**config.mk**
```make
export PLATFORM = ihp-sg13g2
export DESIGN_NAME = seg_scan_ctrl_flat
export DESIGN_NICKNAME = d
export VERILOG_FILES = /design/src/rtl/seg_scan_ctrl_if.sv /design/src/rtl/seg_scan_ctrl.sv /design/src/flat_wrapper.sv
export SDC_FILE = /design/constraint.sdc
export NUM_CORES = 1
export LEC_CHECK = 0
export BUFFER_PORTS_ARGS = -buffer_cell sg13g2_buf_2
export CAP_MARGIN = 20
export CORE_MARGIN = 20
export CORE_UTILIZATION = 60
export DETAILED_ROUTE_END_ITERATION = 7
export GPL_TIMING_DRIVEN = 0
export PLACE_DENSITY = 0.9
export SLEW_MARGIN = 20
export SYNTH_ARGS = -nofsm -noshare
export SYNTH_HDL_FRONTEND = slang
export SYNTH_SLANG_ARGS = --single-unit
export TNS_END_PERCENT = 20
```
**constraint.sdc**
```tcl
create_clock -name clk -period 2.63 [get_ports clk]
set_input_delay 0.526 -clock clk [delete_from_list [all_inputs] [get_ports clk]]
set_output_delay 0.526 -clock clk [all_outputs]
set_load 0.03 [all_outputs]
```
**src/rtl/seg_scan_ctrl_if.sv**
```systemverilog
// ---------------------------------------------------------------------------
// seg_scan_ctrl_if
// Host write channel for the eight-digit seven-segment scan controller.
//
// Signals:
//   data_in   [31:0]  eight hex nibbles, nibble i (bits 4i+3:4i) -> digit i
//   data_vld          host write strobe, only taken while data_rdy is high
//   data_rdy          controller can accept a write (shadow register empty)
//
// Modports:
//   master  host side (drives data_in / data_vld, watches data_rdy)
//   slave   controller side
// ---------------------------------------------------------------------------
interface seg_scan_ctrl_if;
   logic [31:0] data_in;
   logic        data_vld;
   logic        data_rdy;

   modport master (
      output data_in,
      output data_vld,
      input  data_rdy
   );

   modport slave (
      input  data_in,
      input  data_vld,
      output data_rdy
   );
endinterface

```
**src/rtl/seg_scan_ctrl.sv**
```systemverilog
// ---------------------------------------------------------------------------
// seg_scan_ctrl
// Time-multiplexed driver for an eight-digit common-select seven-segment
// display. A host loads a 32-bit hex word into a shadow register; the word is
// moved into the display register only at the end of a full scan frame, so a
// frame never shows a mix of old and new digits. A debounced push-button
// toggles display blanking.
//
// Parameters:
//   SCAN_DIV  clock cycles each digit stays selected (2..65535)
//   DEB_CNT   synchronized-high cycles that qualify a button press (1..255)
//
// Ports:
//   clk       sole clock, rising edge
//   rst       synchronous reset, active low
//   btn       raw asynchronous push-button
//   host      write channel (data_in / data_vld / data_rdy), slave side
//   seg_data  registered segment pattern {dp,g,f,e,d,c,b,a}, active high
//   seg_sel   registered one-hot digit select, active high
// ---------------------------------------------------------------------------
module seg_scan_ctrl #(
   parameter int SCAN_DIV = 4,
   parameter int DEB_CNT  = 3
) (
   input  logic                  clk,
   input  logic                  rst,
   input  logic                  btn,
   seg_scan_ctrl_if.slave        host,
   output logic [7:0]            seg_data,
   output logic [7:0]            seg_sel
);

   localparam logic [15:0] DIV_LAST = 16'(SCAN_DIV - 1);
   localparam logic [7:0]  DEB_MAX  = 8'(DEB_CNT);
   localparam logic [7:0]  DEB_PRE  = 8'(DEB_CNT - 1);

   logic [15:0] div_cnt;
   logic [2:0]  digit_idx;
   logic [31:0] shadow;
   logic        shadow_full;
   logic [31:0] disp;
   logic [1:0]  btn_sync;
   logic [7:0]  deb_cnt;
   logic        blank;
   logic        div_wrap;
   logic        frame_end;
   logic        write_acc;
   logic [3:0]  cur_nibble;

   // Hex digit to {g,f,e,d,c,b,a}; lower-case b and d keep them distinct
   // from 8 and 0.
   function automatic logic [6:0] hex_decode(input logic [3:0] nib);
      logic [6:0] seg;
      case (nib)
         4'h0:    seg = 7'h3F;
         4'h1:    seg = 7'h06;
         4'h2:    seg = 7'h5B;
         4'h3:    seg = 7'h4F;
         4'h4:    seg = 7'h66;
         4'h5:    seg = 7'h6D;
         4'h6:    seg = 7'h7D;
         4'h7:    seg = 7'h07;
         4'h8:    seg = 7'h7F;
         4'h9:    seg = 7'h6F;
         4'hA:    seg = 7'h77;
         4'hB:    seg = 7'h7C;
         4'hC:    seg = 7'h39;
         4'hD:    seg = 7'h5E;
         4'hE:    seg = 7'h79;
         default: seg = 7'h71;
      endcase
      return seg;
   endfunction

   assign div_wrap      = (div_cnt == DIV_LAST);
   assign frame_end     = div_wrap && (digit_idx == 3'd7);
   assign host.data_rdy = ~shadow_full;
   assign write_acc     = host.data_vld && !shadow_full;
   assign cur_nibble    = disp[{digit_idx, 2'b00} +: 4];

   // Scan timing: the divider sets how long each digit is lit, and the
   // three-bit digit index wraps from 7 back to 0 on its own.
   always_ff @(posedge clk) begin
      if (!rst) begin
         div_cnt   <= '0;
         digit_idx <= '0;
      end else if (div_wrap) begin
         div_cnt   <= '0;
         digit_idx <= digit_idx + 3'd1;
      end else begin
         div_cnt   <= div_cnt + 16'd1;
      end
   end

   // Double buffering: a write can only land in an empty shadow, and a full
   // shadow can only drain at frame end. The two cases are mutually
   // exclusive, so a write taken on the frame-end cycle simply waits in the
   // shadow for the next frame end instead of reaching disp early.
   always_ff @(posedge clk) begin
      if (!rst) begin
         shadow      <= '0;
         shadow_full <= 1'b0;
         disp        <= '0;
      end else if (write_acc) begin
         shadow      <= host.data_in;
         shadow_full <= 1'b1;
      end else if (frame_end && shadow_full) begin
         disp        <= shadow;
         shadow_full <= 1'b0;
      end
   end

   // Button path: two flops tame metastability, then a saturating counter
   // needs DEB_CNT consecutive high samples. Blanking flips only on the
   // single edge where the counter reaches DEB_CNT, so holding the button
   // gives one toggle and short glitches give none.
   always_ff @(posedge clk) begin
      if (!rst) begin
         btn_sync <= '0;
         deb_cnt  <= '0;
         blank    <= 1'b0;
      end else begin
         btn_sync <= {btn_sync[0], btn};
         if (btn_sync[1]) begin
            if (deb_cnt != DEB_MAX) begin
               deb_cnt <= deb_cnt + 8'd1;
            end
            if (deb_cnt == DEB_PRE) begin
               blank <= ~blank;
            end
         end else begin
            deb_cnt <= '0;
         end
      end
   end

   // Output stage: registers the select and pattern for the current index,
   // so the pins trail the index by one cycle. Blanking only forces the
   // pins low; scanning and buffering keep running underneath.
   always_ff @(posedge clk) begin
      if (!rst) begin
         seg_sel  <= '0;
         seg_data <= '0;
      end else if (blank) begin
         seg_sel  <= '0;
         seg_data <= '0;
      end else begin
         seg_sel  <= 8'b0000_0001 << digit_idx;
         seg_data <= {1'b0, hex_decode(cur_nibble)};
      end
   end

endmodule

```
**src/flat_wrapper.sv**
```systemverilog
// flat-port wrapper written by rule: the top's interface ports become plain ports
module seg_scan_ctrl_flat 
#(
   parameter int SCAN_DIV = 4,
   parameter int DEB_CNT  = 3
)
  (clk, rst, btn, seg_data, seg_sel, host_data_in, host_data_vld, host_data_rdy);
  seg_scan_ctrl_if host_i ();
  input  logic clk;
  input  logic rst;
  input  logic btn;
  output logic [7:0] seg_data;
  output logic [7:0] seg_sel;
  input wire logic [$bits(host_i.data_in)-1:0] host_data_in;
  input wire logic [$bits(host_i.data_vld)-1:0] host_data_vld;
  output wire logic [$bits(host_i.data_rdy)-1:0] host_data_rdy;
  assign host_i.data_in = host_data_in;
  assign host_i.data_vld = host_data_vld;
  assign host_data_rdy = host_i.data_rdy;
  seg_scan_ctrl #(.SCAN_DIV(SCAN_DIV), .DEB_CNT(DEB_CNT)) u_core (.clk(clk), .rst(rst), .btn(btn), .host(host_i), .seg_data(seg_data), .seg_sel(seg_sel));
endmodule
```
==> flow_summary.json, run 1 <==
{
  "synth_area_per_cell_um2": 21.82,
  "r2r-start": "u_core.digit_idx[0]",
  "rows": 32,
  "antenna_found_initial": 0,
  "cp_cell_sequence": "buf_4 > buf_8 > buf_1 > mux4_1 > mux2_1 > buf_2 > buf_1 > nand2b_1 > o21ai_1 > a221oi_1",
  "wire_per_inst_um": 24.38,
  "num-fill-cells": 613,
  "hold_depth": 1,
  "reg2reg_to": "u_core.seg_data[1]",
  "p_leak_nw": 317.3,
  "cp_top_family": "buffers and inverters",
  "tritoncts": "built",
  "gr-total-overflow": 0,
  "hold_viol": 0,
  "arrival_ns": 2.08,
  "drive_gt1_share_pct": 14.37,
  "synthCells": 438,
  "wirelength_mm": 15.60,
  "detail-route-antenna-nets": 0,
  "synth_area_leader_cell": "dfrbpq_1",
  "cts_buffers": 17,
  "firstDrtPassIters": 4,
  "cts_root_buf": "buf_4",
  "metal3_length_mm": 6.325,
  "start_util_pct": 62.83,
  "seq_area_frac_synth_pct": 56.38,
  "ys_seq_elements": 110,
  "fin_crit_sh_pct": 71.92,
  "postCtsHoldBufs": 0,
  "diodes": 0,
  "postCtsSetupRepairBufs": 0,
  "cts.reportedPaths.clkPinSlew_ns": 0.04,
  "maxSlewHeadroom_pct": 85.99,
  "grt_use_total_pct": 7.844,
  "grt_max_degree": 17,
  "wl_metal2_mm": 8.551,
  "holdPathEnd": "u_core.btn_sync[1]",
  "cts_sinks": 110,
  "powerDensity_mw_per_mm2": 294.2,
  "htree_levels": 4,
  "synth_warnings": 1,
  "dieHeight_um": 166.2,
  "cp_max_fo": 8,
  "io_buffers": 51,
  "dieWidth_um": 166.2,
  "tap_cells": 0,
  "path_buf_inv": 5,
  "cp_slowest_cell": "mux4_1",
  "hpwl_mm": 12.49,
  "drc_errors": 0,
  "reg2regPathDepth": 10,
  "tns_ns": 0,
  "max_cap_viol_count": 0,
  "cp_common_cell": "buf_1",
  "worst_pin_slew_ns": 0.3513,
  "total_power_mw": 3.349,
  "grt_first_pass_wirelength_mm": 24.83,
  "die_area_mm2": 0.02763,
  "cts_buffer_depth": 2,
  "fin_skew_ns": 0.003457,
  "min-delay-start": "u_core.btn_sync[0]",
  "vias_per_cell": 5.467,
  "coreArea_mm2": 0.01521,
  "ys.flop_type": "dfrbpq_1",
  "violations": "max-fanout violations",
  "finalCriticalPeriod_ns": 1.892,
  "setup_viol": 0,
  "drtIter0Drc": 226,
  "yosysMostFrequentCell": "dfrbpq_1",
  "gp_congestion": 0.5312,
  "hp-class": "flip-flop to flip-flop",
  "grt_setup_unrepaired": "false",
  "clock.fmax_mhz": 528.7,
  "synth.area.top_cells": "dfrbpq_1 (56%), mux2_1 (13%), and2_1 (7.1%), mux4_1 (3.2%), xor2_1 (2.6%)",
  "worstSetupStartpointType": "flip-flop",
  "postCtsResizedCells": 0,
  "clock_latency_ns": 0.33,
  "slew_viol_final": 0,
  "end_kind": "flip-flop",
  "grt_pass1_vias": 3710,
  "synthesis.area_mm2": 0.009558,
  "syn2layout_area_growth_pct": 19.08,
  "nets": 676,
  "io_pins": 53,
  "wl_metal4_um": 719,
  "required_ns": 2.82,
  "vdd.ir_drop.worst_mv": 6.207,
  "synth_top_area_share_pct": 56.38,
  "criticalPathCategory": "flip-flop to flip-flop",
  "drv_fanout": 1,
  "slowest_delay_ns": 0.34,
  "ys_types": 35,
  "outcome": "finished, violations left",
  "synth_top_cells_by_count": "dfrbpq_1 (110), and2_1 (75), mux2_1 (66), nor2_1 (31), xor2_1 (17)",
  "r2r_slack_ns": 0.74,
  "vias": 3499
}
[flip-flops by register name, indices dropped and copies added, names as in the netlist]
signal	count
u_core.shadow_full	1
u_core.deb_cnt	8
u_core.seg_sel	8
u_core.digit_idx	3
u_core.div_cnt	16
u_core.disp	32
u_core.seg_data	7
u_core.blank	1
u_core.btn_sync	2
u_core.shadow	32
[placed cells by master, fill, tap and decap left out, drive strengths merged, types with 4 or more instances in the layout]
| cell type | instances |
|---|---|
| a21oi | 5 |
| a221oi | 5 |
| and2 | 75 |
| and3 | 4 |
| buf | 122 |
| dfrbpq | 110 |
| inv | 9 |
| mux2 | 69 |
| mux4 | 8 |
| nand2 | 13 |
| nand2b | 5 |
| nand3 | 7 |
| nand4 | 4 |
| nor2 | 31 |
| nor2b | 6 |
| nor3 | 10 |
| nor4 | 4 |
| o21ai | 9 |
| tiehi | 110 |
| xnor2 | 7 |
| xor2 | 17 |
[worst max path at each step]
stage / from / end / slack (ns) / depth (start not counted)
2_1_floorplan: u_core.div_cnt[4] / u_core.disp[10] / 1.28 / 8
3_3_place_gp: host_data_vld / u_core.shadow[5] / 1.06 / 6
3_5_place_dp: u_core.digit_idx[0] / u_core.seg_data[1] / 0.73 / 10
4_1_cts: u_core.digit_idx[0] / u_core.seg_data[1] / 0.72 / 9
5_1_grt: u_core.digit_idx[0] / u_core.seg_data[1] / 0.61 / 10
6_report: u_core.digit_idx[0] / u_core.seg_data[1] / 0.74 / 10
[per-stage QoR]
stage                     std cells  area (um^2)  hold slack (ns)  utilization [%]  setup WS, ns
after global routing            640        11380           0.3047            74.82        0.6116
after detailed placement        621        10980           0.2968            72.17        0.7322
after CTS                       640        11380           0.3033            74.82        0.7243
after floorplan                 547        10350           0.2489                -         1.277
after global placement          598        10810           0.2532            71.08         1.055
final                           640        11380           0.3007            74.82        0.7385
[cell type report]
class	count	area (um^2)	share of cell area [%]
plain buffers	31	479.0	4.209
clock inverters	2	10.89	0.09565
flip-flops and latches	110	5389	47.35
inverters	7	38.10	0.3348
tie cells	111	805.6	7.078
repair buffers	74	629.6	5.532
clock buffers	17	391.9	3.443
multi-input cells	288	3638	31.96
[where the power goes]
part / switching, mW / internal [mW] / total, mW
combinational: 0.0883 / 0.0951 / 0.183
clock: 0.378 / 0.461 / 0.840
sequential: 0.0177 / 2.31 / 2.33
total: 0.484 / 2.86 / 3.35
[metal layers]
metal,share of wire [%],track usage [%],vias to the layer above
Metal1,-,-,1873
Metal2,55,20.68,1514
Metal3,41,11.51,109
Metal4,4.6,0.3074,3
Metal5,0.026,0,-
[kinds of logic (layout without fill, tap and decap cells)]
| kind of cell | count (synthesis) | count (layout) | share of synthesized area [%] |
|---|---|---|---|
| other | 2 | 111 | 0.1519 |
| buffers and inverters | 38 | 131 | 5.410 |
| xor gates and xnor gates | 24 | 24 | 3.645 |
| AOI/OAI and AO/OA | 20 | 20 | 2.278 |
| DFF | 110 | 110 | 56.38 |
| and+or+nand+nor | 167 | 167 | 15.79 |
| muxes | 77 | 77 | 16.34 |
No activity file was read; power rests on OpenSTA's default activity.
==> run 2: changes to the inputs <==
--- a/config.mk
+++ b/config.mk
@@ -5,13 +5,14 @@
 export SDC_FILE = /design/constraint.sdc
 export NUM_CORES = 1
 export LEC_CHECK = 0
+export ABC_AREA = 1
 export BUFFER_PORTS_ARGS = -buffer_cell sg13g2_buf_2
 export CAP_MARGIN = 20
 export CORE_MARGIN = 20
-export CORE_UTILIZATION = 60
+export CORE_UTILIZATION = 52
 export DETAILED_ROUTE_END_ITERATION = 7
 export GPL_TIMING_DRIVEN = 0
-export PLACE_DENSITY = 0.9
+export PLACE_DENSITY = 0.83
 export SLEW_MARGIN = 20
 export SYNTH_ARGS = -nofsm -noshare
 export SYNTH_HDL_FRONTEND = slang
==> constraint.sdc (replaced) <==
create_clock -name clk -period 1.6 [get_ports clk]
set_input_delay 0.32 -clock clk [delete_from_list [all_inputs] [get_ports clk]]
set_output_delay 0.32 -clock clk [all_outputs]
set_load 0.03 [all_outputs]
==> run 2 against run 1 <==
  * Final cell count is 23% higher
  * Global-route usage increased by 0.074 points
  * Routed wire length up 8.4%
  * The flow still finishes with violations (max-fanout violations)
  * Worst setup slack got worse by 0.73 ns
  * Combinational power increased by 37%
  * Non-clock buffer count grew 17
  * Clock power rose by 65%
  * Critical path depth increased by 3
  * Sequential share of layout area increased by 0.38 points
  * Sequential power is 64% higher
==> flow_summary.json, run 2 <==
{
  "outcome": "finished, violations left",
  "violations": "max-fanout violations",
  "drive_gt1_share_pct": 15.29,
  "cts_buffer_depth": 2,
  "reg_top3": "u_core.disp x32, u_core.shadow x32, u_core.div_cnt x16",
  "fin_crit_sh_pct": 99.33,
  "worst_pin_slew_ns": 0.2367,
  "diodes": 0,
  "arrival_ns": 1.81,
  "gr-total-overflow": 0,
  "vdd.ir_drop.worst_mv": 4.035,
  "htree_levels": 4,
  "detail-route-antenna-nets": 0,
  "max_cap_viol_count": 0,
  "firstDrtPassIters": 4,
  "vias_per_cell": 5.482,
  "coreArea_mm2": 0.01690,
  "reg2regPathDepth": 13,
  "synthCells": 560,
  "reg2reg_to": "u_core.disp[27]",
  "wirelength_mm": 16.91,
  "worstSetupStartpointType": "flip-flop",
  "tritoncts": "built",
  "grt_setup_unrepaired": "true",
  "min-delay-start": "btn",
  "cts.reportedPaths.clkPinSlew_ns": 0.04,
  "dieHeight_um": 171.9,
  "layout_common_cells": "tiehi (110), dfrbpq_1 (107), inv_1 (97)",
  "clock_latency_ns": 0.35,
  "ys_types": 31,
  "io_pins": 53,
  "r2r-start": "u_core.div_cnt[5]",
  "criticalPathCategory": "flip-flop to flip-flop",
  "ys_seq_elements": 110,
  "required_ns": 1.82,
  "synth_area_per_cell_um2": 16.14,
  "fin_area_mm2": 0.01130,
  "hpwl_mm": 12.89,
  "finalCriticalPeriod_ns": 1.589,
  "synth.area.top_cells": "dfrbpq_1 (60%), a21oi_1 (8.5%), o21ai_1 (7.3%), inv_1 (6.1%), nor2_1 (3.8%)",
  "layout_commonest_cell": "tiehi",
  "grt_pass1_vias": 4240,
  "cts_root_buf": "buf_4",
  "num-fill-cells": 817,
  "grt_max_degree": 17,
  "slowest_delay_ns": 0.20,
  "slew_viol_final": 0,
  "cp_slowest_cell": "dfrbpq_2",
  "r2r_slack_ns": 0.01,
  "cp_max_fo": 8,
  "dieWidth_um": 171.9,
  "synth_area_leader_cell": "dfrbpq_1",
  "powerDensity_mw_per_mm2": 484.5,
  "total_power_mw": 5.475,
  "finish.utilization_pct": 66.86,
  "rows": 34,
  "yosysMostFrequentCell": "dfrbpq_1",
  "holdPathEnd": "u_core.btn_sync[0]",
  "grt_first_pass_wirelength_mm": 26.48,
  "hp-class": "input port to flip-flop",
  "wire_per_inst_um": 21.54,
  "end_kind": "flip-flop",
  "synth_top_cells_by_count": "dfrbpq_1 (110), inv_1 (101), a21oi_1 (85), o21ai_1 (73), nor2_1 (47)",
  "hold_depth": 3,
  "fin_ws_ns": 0.01066,
  "clock.fmax_mhz": 629.2,
  "hold_viol": 0,
  "holdWs_ns": 0.1184,
  "die_area_mm2": 0.02954,
  "antenna_found_initial": 0,
  "place_area_mm2": 0.01047,
  "syn2layout_area_growth_pct": 25.01,
  "vias": 4303,
  "tap_cells": 0,
  "tns_ns": 0,
  "p_leak_nw": 415.6,
  "fin_skew_ns": 0.006116,
  "setup_viol": 0,
  "maxSlewHeadroom_pct": 90.56,
  "cts_buffers": 17,
  "cts_sinks": 110,
  "io_buffers": 50,
  "synth_warnings": 1,
  "grt_use_total_pct": 7.919,
  "synthesis.area_mm2": 0.009041,
  "nets": 821,
  "seq_area_frac_synth_pct": 59.60,
  "finalNonFillerCells": 785,
  "cp_cell_sequence": "inv_4 > nand4_1 > nor4_2 > nand2_2 > nor2_2 > nand2_2 > nor3_2 > buf_2 > buf_8 > buf_16 > buf_16 > o21ai_1 > a21oi_1",
  "synth_top_area_share_pct": 59.60,
  "gp_congestion": 0.5036,
  "drtIter0Drc": 239,
  "dp_cells": 745,
  "drc_errors": 0,
  "post-place-ws_ns": -0.3675,
  "drv_fanout": 1,
  "ys.flop_type": "dfrbpq_1",
  "start_util_pct": 53.49
}
run 2: changes by cell type in the layout (fill, tap and decap cells not counted), sizes merged, moves of 8 or more:
cell	change
nor3	+19
nand2	+33
buf	+17
a21oi	+81
mux2	-69
mux4	-8
xor2	-16
nor2	+19
o21ai	+64
inv	+97
and2	-74
run 2: worst max path at each step:
stage | start | end | slack (ns)
finish | u_core.div_cnt[5] | u_core.disp[27] | 0.01
global route | u_core.div_cnt[0] | u_core.div_cnt[15] | -0.08
CTS | u_core.div_cnt[6] | u_core.digit_idx[0] | -0.02
detailed placement | u_core.div_cnt[5] | u_core.disp[27] | -0.37
global placement | u_core.div_cnt[5] | u_core.disp[15] | 0.09
floorplan | u_core.div_cnt[0] | u_core.div_cnt[15] | 0.29
run 2: cell families after synthesis:
logic type / share of synthesized area, %
AOI/OAI and AO/OA: 17.10
xor gates and xnor gates: 0.1605
buffers and inverters: 8.850
DFF: 59.60
other: 0.1605
and+or+nand+nor: 14.13
run 2: power breakdown:
group	internal (mW)	switching, mW
clock	0.760	0.634
sequential	3.80	0.0276
combinational	0.0818	0.168
run 2: what timing repair did:
action,CTS,global route
hold buffers,0,0
pin swaps,6,9
setup endpoints to repair,33,40
setup buffers,18,6
cloned,0,0
gates resized for setup,19,30
run 2: worst max-delay path, delay by kind of cell (launching register included):
kind                   cells  cell delay (ns)
AO/OA/AOI/OAI              2             0.19
buffers and inverters      5             0.37
flip-flops                 1             0.20
AND/OR/NAND/NOR            6             0.68
run 2: cell type report:
class / count / area [um^2] / area share (%)
timing repair buffer: 97 / 956.2 / 8.460
buffer: 25 / 264.9 / 2.344
tie: 111 / 805.6 / 7.128
clock buffer: 17 / 391.9 / 3.468
multi-input combinational: 319 / 2889 / 25.56
sequential: 110 / 5394 / 47.73
inverter: 104 / 589.7 / 5.218
clock inverter: 2 / 10.89 / 0.09632
run 2: layer usage:
metal / routed length [um] / GRT usage, % / share of wire [%] / vias to the layer above
Metal1: - / - / - / 2248
Metal2: 9445 / 21.20 / 56 / 1926
Metal3: 6775 / 11.60 / 40 / 129
Metal4: 685 / 0 / 4.1 / 0
Metal5: 0 / 0 / 0 / -
==> run 3: changes to the inputs <==
--- a/config.mk
+++ b/config.mk
@@ -9,10 +9,11 @@
 export BUFFER_PORTS_ARGS = -buffer_cell sg13g2_buf_2
 export CAP_MARGIN = 20
 export CORE_MARGIN = 20
-export CORE_UTILIZATION = 52
+export CORE_UTILIZATION = 54
+export CTS_BUF_LIST = sg13g2_buf_4
 export DETAILED_ROUTE_END_ITERATION = 7
 export GPL_TIMING_DRIVEN = 0
-export PLACE_DENSITY = 0.83
+export PLACE_DENSITY = 0.87
 export SLEW_MARGIN = 20
 export SYNTH_ARGS = -nofsm -noshare
 export SYNTH_HDL_FRONTEND = slang
==> run 3 against run 2 <==
  * The flow finishes with violations (max-fanout violations, negative setup slack)
  * First-iteration DRC count up 31%
  * Global-route usage grew 0.51 points
  * Combinational power grew 3%
  * Highest routed layer is now Metal5
  * Critical path type unchanged
  * Core utilization grew 2.5 points
  * Sequential power about the same
  * Sequential cell count unchanged
  * Largest power group unchanged
  * Non-clock buffer count grew 5
  * Clock power decreased by 32%
  * Register-to-register slack got worse by 0.12 ns
  * Total power shrank 8.3%
  * Count of clock-buffer cells in the layout is the same
==> flow_summary.json, run 3 (synthesis results as in run 2) <==
{
  "finalCriticalPeriod_ns": 1.707,
  "cp_cell_sequence": "inv_4 > nand4_1 > nor4_2 > buf_2 > nand2_2 > nor2_2 > nand2_2 > nor3_2 > buf_2 > buf_8 > buf_8 > buf_8 > o21ai_1 > a21oi_1",
  "grt_max_degree": 17,
  "die_area_mm2": 0.02869,
  "diodes": 0,
  "worstSetupStartpointType": "flip-flop",
  "hp-class": "input port to flip-flop",
  "finish.utilization_pct": 69.36,
  "cp_max_fo": 8,
  "grt_pass1_vias": 4306,
  "cts_root_buf": "buf_4",
  "drive_gt1_share_pct": 15.44,
  "vias_per_cell": 5.567,
  "holdWs_ns": 0.1708,
  "drtIter0Drc": 312,
  "arrival_ns": 1.87,
  "io_pins": 53,
  "dieHeight_um": 169.4,
  "worst_pin_slew_ns": 0.2217,
  "fin_ws_ns": -0.1068,
  "violations": "max-fanout violations, negative setup slack",
  "max_cap_viol_count": 0,
  "fin_crit_sh_pct": 106.7,
  "fin_skew_ns": 0.005952,
  "multiInputGateArea_mm2": 0.002885,
  "slew_viol_final": 0,
  "vdd.ir_drop.worst_mv": 3.432,
  "gp_congestion": 0.4972,
  "powerDensity_mw_per_mm2": 449.3,
  "dp_cells": 745,
  "p_leak_nw": 372.6,
  "coreArea_mm2": 0.01611,
  "dieWidth_um": 169.4,
  "grt_first_pass_wirelength_mm": 27.55,
  "setup_viol": 31,
  "cp_slowest_cell": "dfrbpq_2",
  "num-fill-cells": 743,
  "vias": 4398,
  "cts.reportedPaths.clkPinSlew_ns": 0.05,
  "gr-total-overflow": 0,
  "drc_errors": 0,
  "grt_setup_unrepaired": "true",
  "cp_common_cell": "buf_8",
  "end_kind": "flip-flop",
  "layout_commonest_cell": "tiehi",
  "nets": 826,
  "detail-route-antenna-nets": 0,
  "criticalPathCategory": "flip-flop to flip-flop",
  "slowest_delay_ns": 0.21,
  "required_ns": 1.76,
  "cts_buffers": 17,
  "htree_levels": 4,
  "post-place-ws_ns": -0.3995,
  "start_util_pct": 56.13,
  "cts_buffer_depth": 2,
  "wire_per_inst_um": 22.75,
  "wirelength_mm": 17.97,
  "io_buffers": 50,
  "firstDrtPassIters": 5,
  "tap_cells": 0,
  "hold_viol": 0,
  "area.sequential_mm2": 0.005396,
  "drv_fanout": 1,
  "clock.fmax_mhz": 585.9,
  "rows": 33,
  "tritoncts": "built",
  "reg_top3": "u_core.disp x32, u_core.shadow x32, u_core.div_cnt x16",
  "hpwl_mm": 13.28,
  "layout_common_cells": "tiehi (110), dfrbpq_1 (106), inv_1 (98)",
  "syn2layout_area_growth_pct": 23.56,
  "finalNonFillerCells": 790,
  "cts_sinks": 110,
  "clock_latency_ns": 0.29,
  "maxSlewHeadroom_pct": 91.16,
  "antenna_found_initial": 0,
  "grt_use_total_pct": 8.431,
  "outcome": "finished, violations left"
}
run 3: cell count changes in the layout (fill, tap and decap cells not counted):
cell,change
nand2_1,+1
nand2_2,-1
buf_8,-15
dfrbpq_1,-1
buf_1,+2
dfrbpq_2,+1
inv_2,-2
buf_4,+15
inv_1,+1
buf_2,+4
inv_4,+1
buf_16,-1
run 3: where the power goes:
group,internal (mW),switching [mW]
Sequential,3.79,0.0293
Combinational,0.0845,0.173
Clock,0.393,0.548
Total,4.27,0.750
run 3: per-layer routing:
layer,global-route usage (%),part of all wire [%],up-vias,wire length (um)
Metal1,-,-,2255,-
Metal4,0.06421,6.4,5,1152
Metal5,0,0.25,-,45
Metal3,11.63,38,200,6829
Metal2,23.53,55,1938,9945
run 3: critical path: cells and delay by family (launching register included):
kind	cells	cell delay [ns]
and+or+nand+nor	6	0.69
buffers and inverters	6	0.52
DFF	1	0.21
AOI/OAI and AO/OA	2	0.17
run 3: path summary, 6_finish.rpt:
kind / startpoint / end / cells past startpoint / slack [ns]
max: u_core.div_cnt[5] / u_core.disp[20] / 14 / -0.11
max reg2reg: u_core.div_cnt[5] / u_core.disp[20] / 14 / -0.11
min: btn / u_core.btn_sync[0] / 3 / 0.17
min reg2reg: u_core.btn_sync[0] / u_core.btn_sync[1] / 2 / 0.26
run 3: final cells by class:
cell class | instances | area share, %
plain buffers | 25 | 2.241
clock buffers | 17 | 2.209
clock inverters | 2 | 0.09745
inverters | 104 | 5.295
multi-input cells | 319 | 25.82
flip-flops and latches | 110 | 48.30
tie cells | 111 | 7.211
repair buffers | 102 | 8.819
run 3: repair_timing:
| action | 4_1_cts | 5_1_grt |
|---|---|---|
| gates resized for setup | 24 | 27 |
| setup buffers | 19 | 10 |
| pin swaps | 7 | 9 |
| gates cloned | 0 | 0 |
| hold buffers | 0 | 0 |
| endpoints found under the setup margin | 34 | 42 |
run 3: metrics by stage:
| step | TNS, ns | area [um^2] | power (mW) |
|---|---|---|---|
| finish | -1.438 | 11170 | 5.020 |
| global route | -4.510 | 11170 | 5.163 |
| CTS | -0.02322 | 10960 | 5.022 |
| detailed placement | -9.048 | 10470 | 4.105 |
| global placement | 0 | 10290 | 4.078 |
| floorplan | 0 | 9832 | 4.006 |
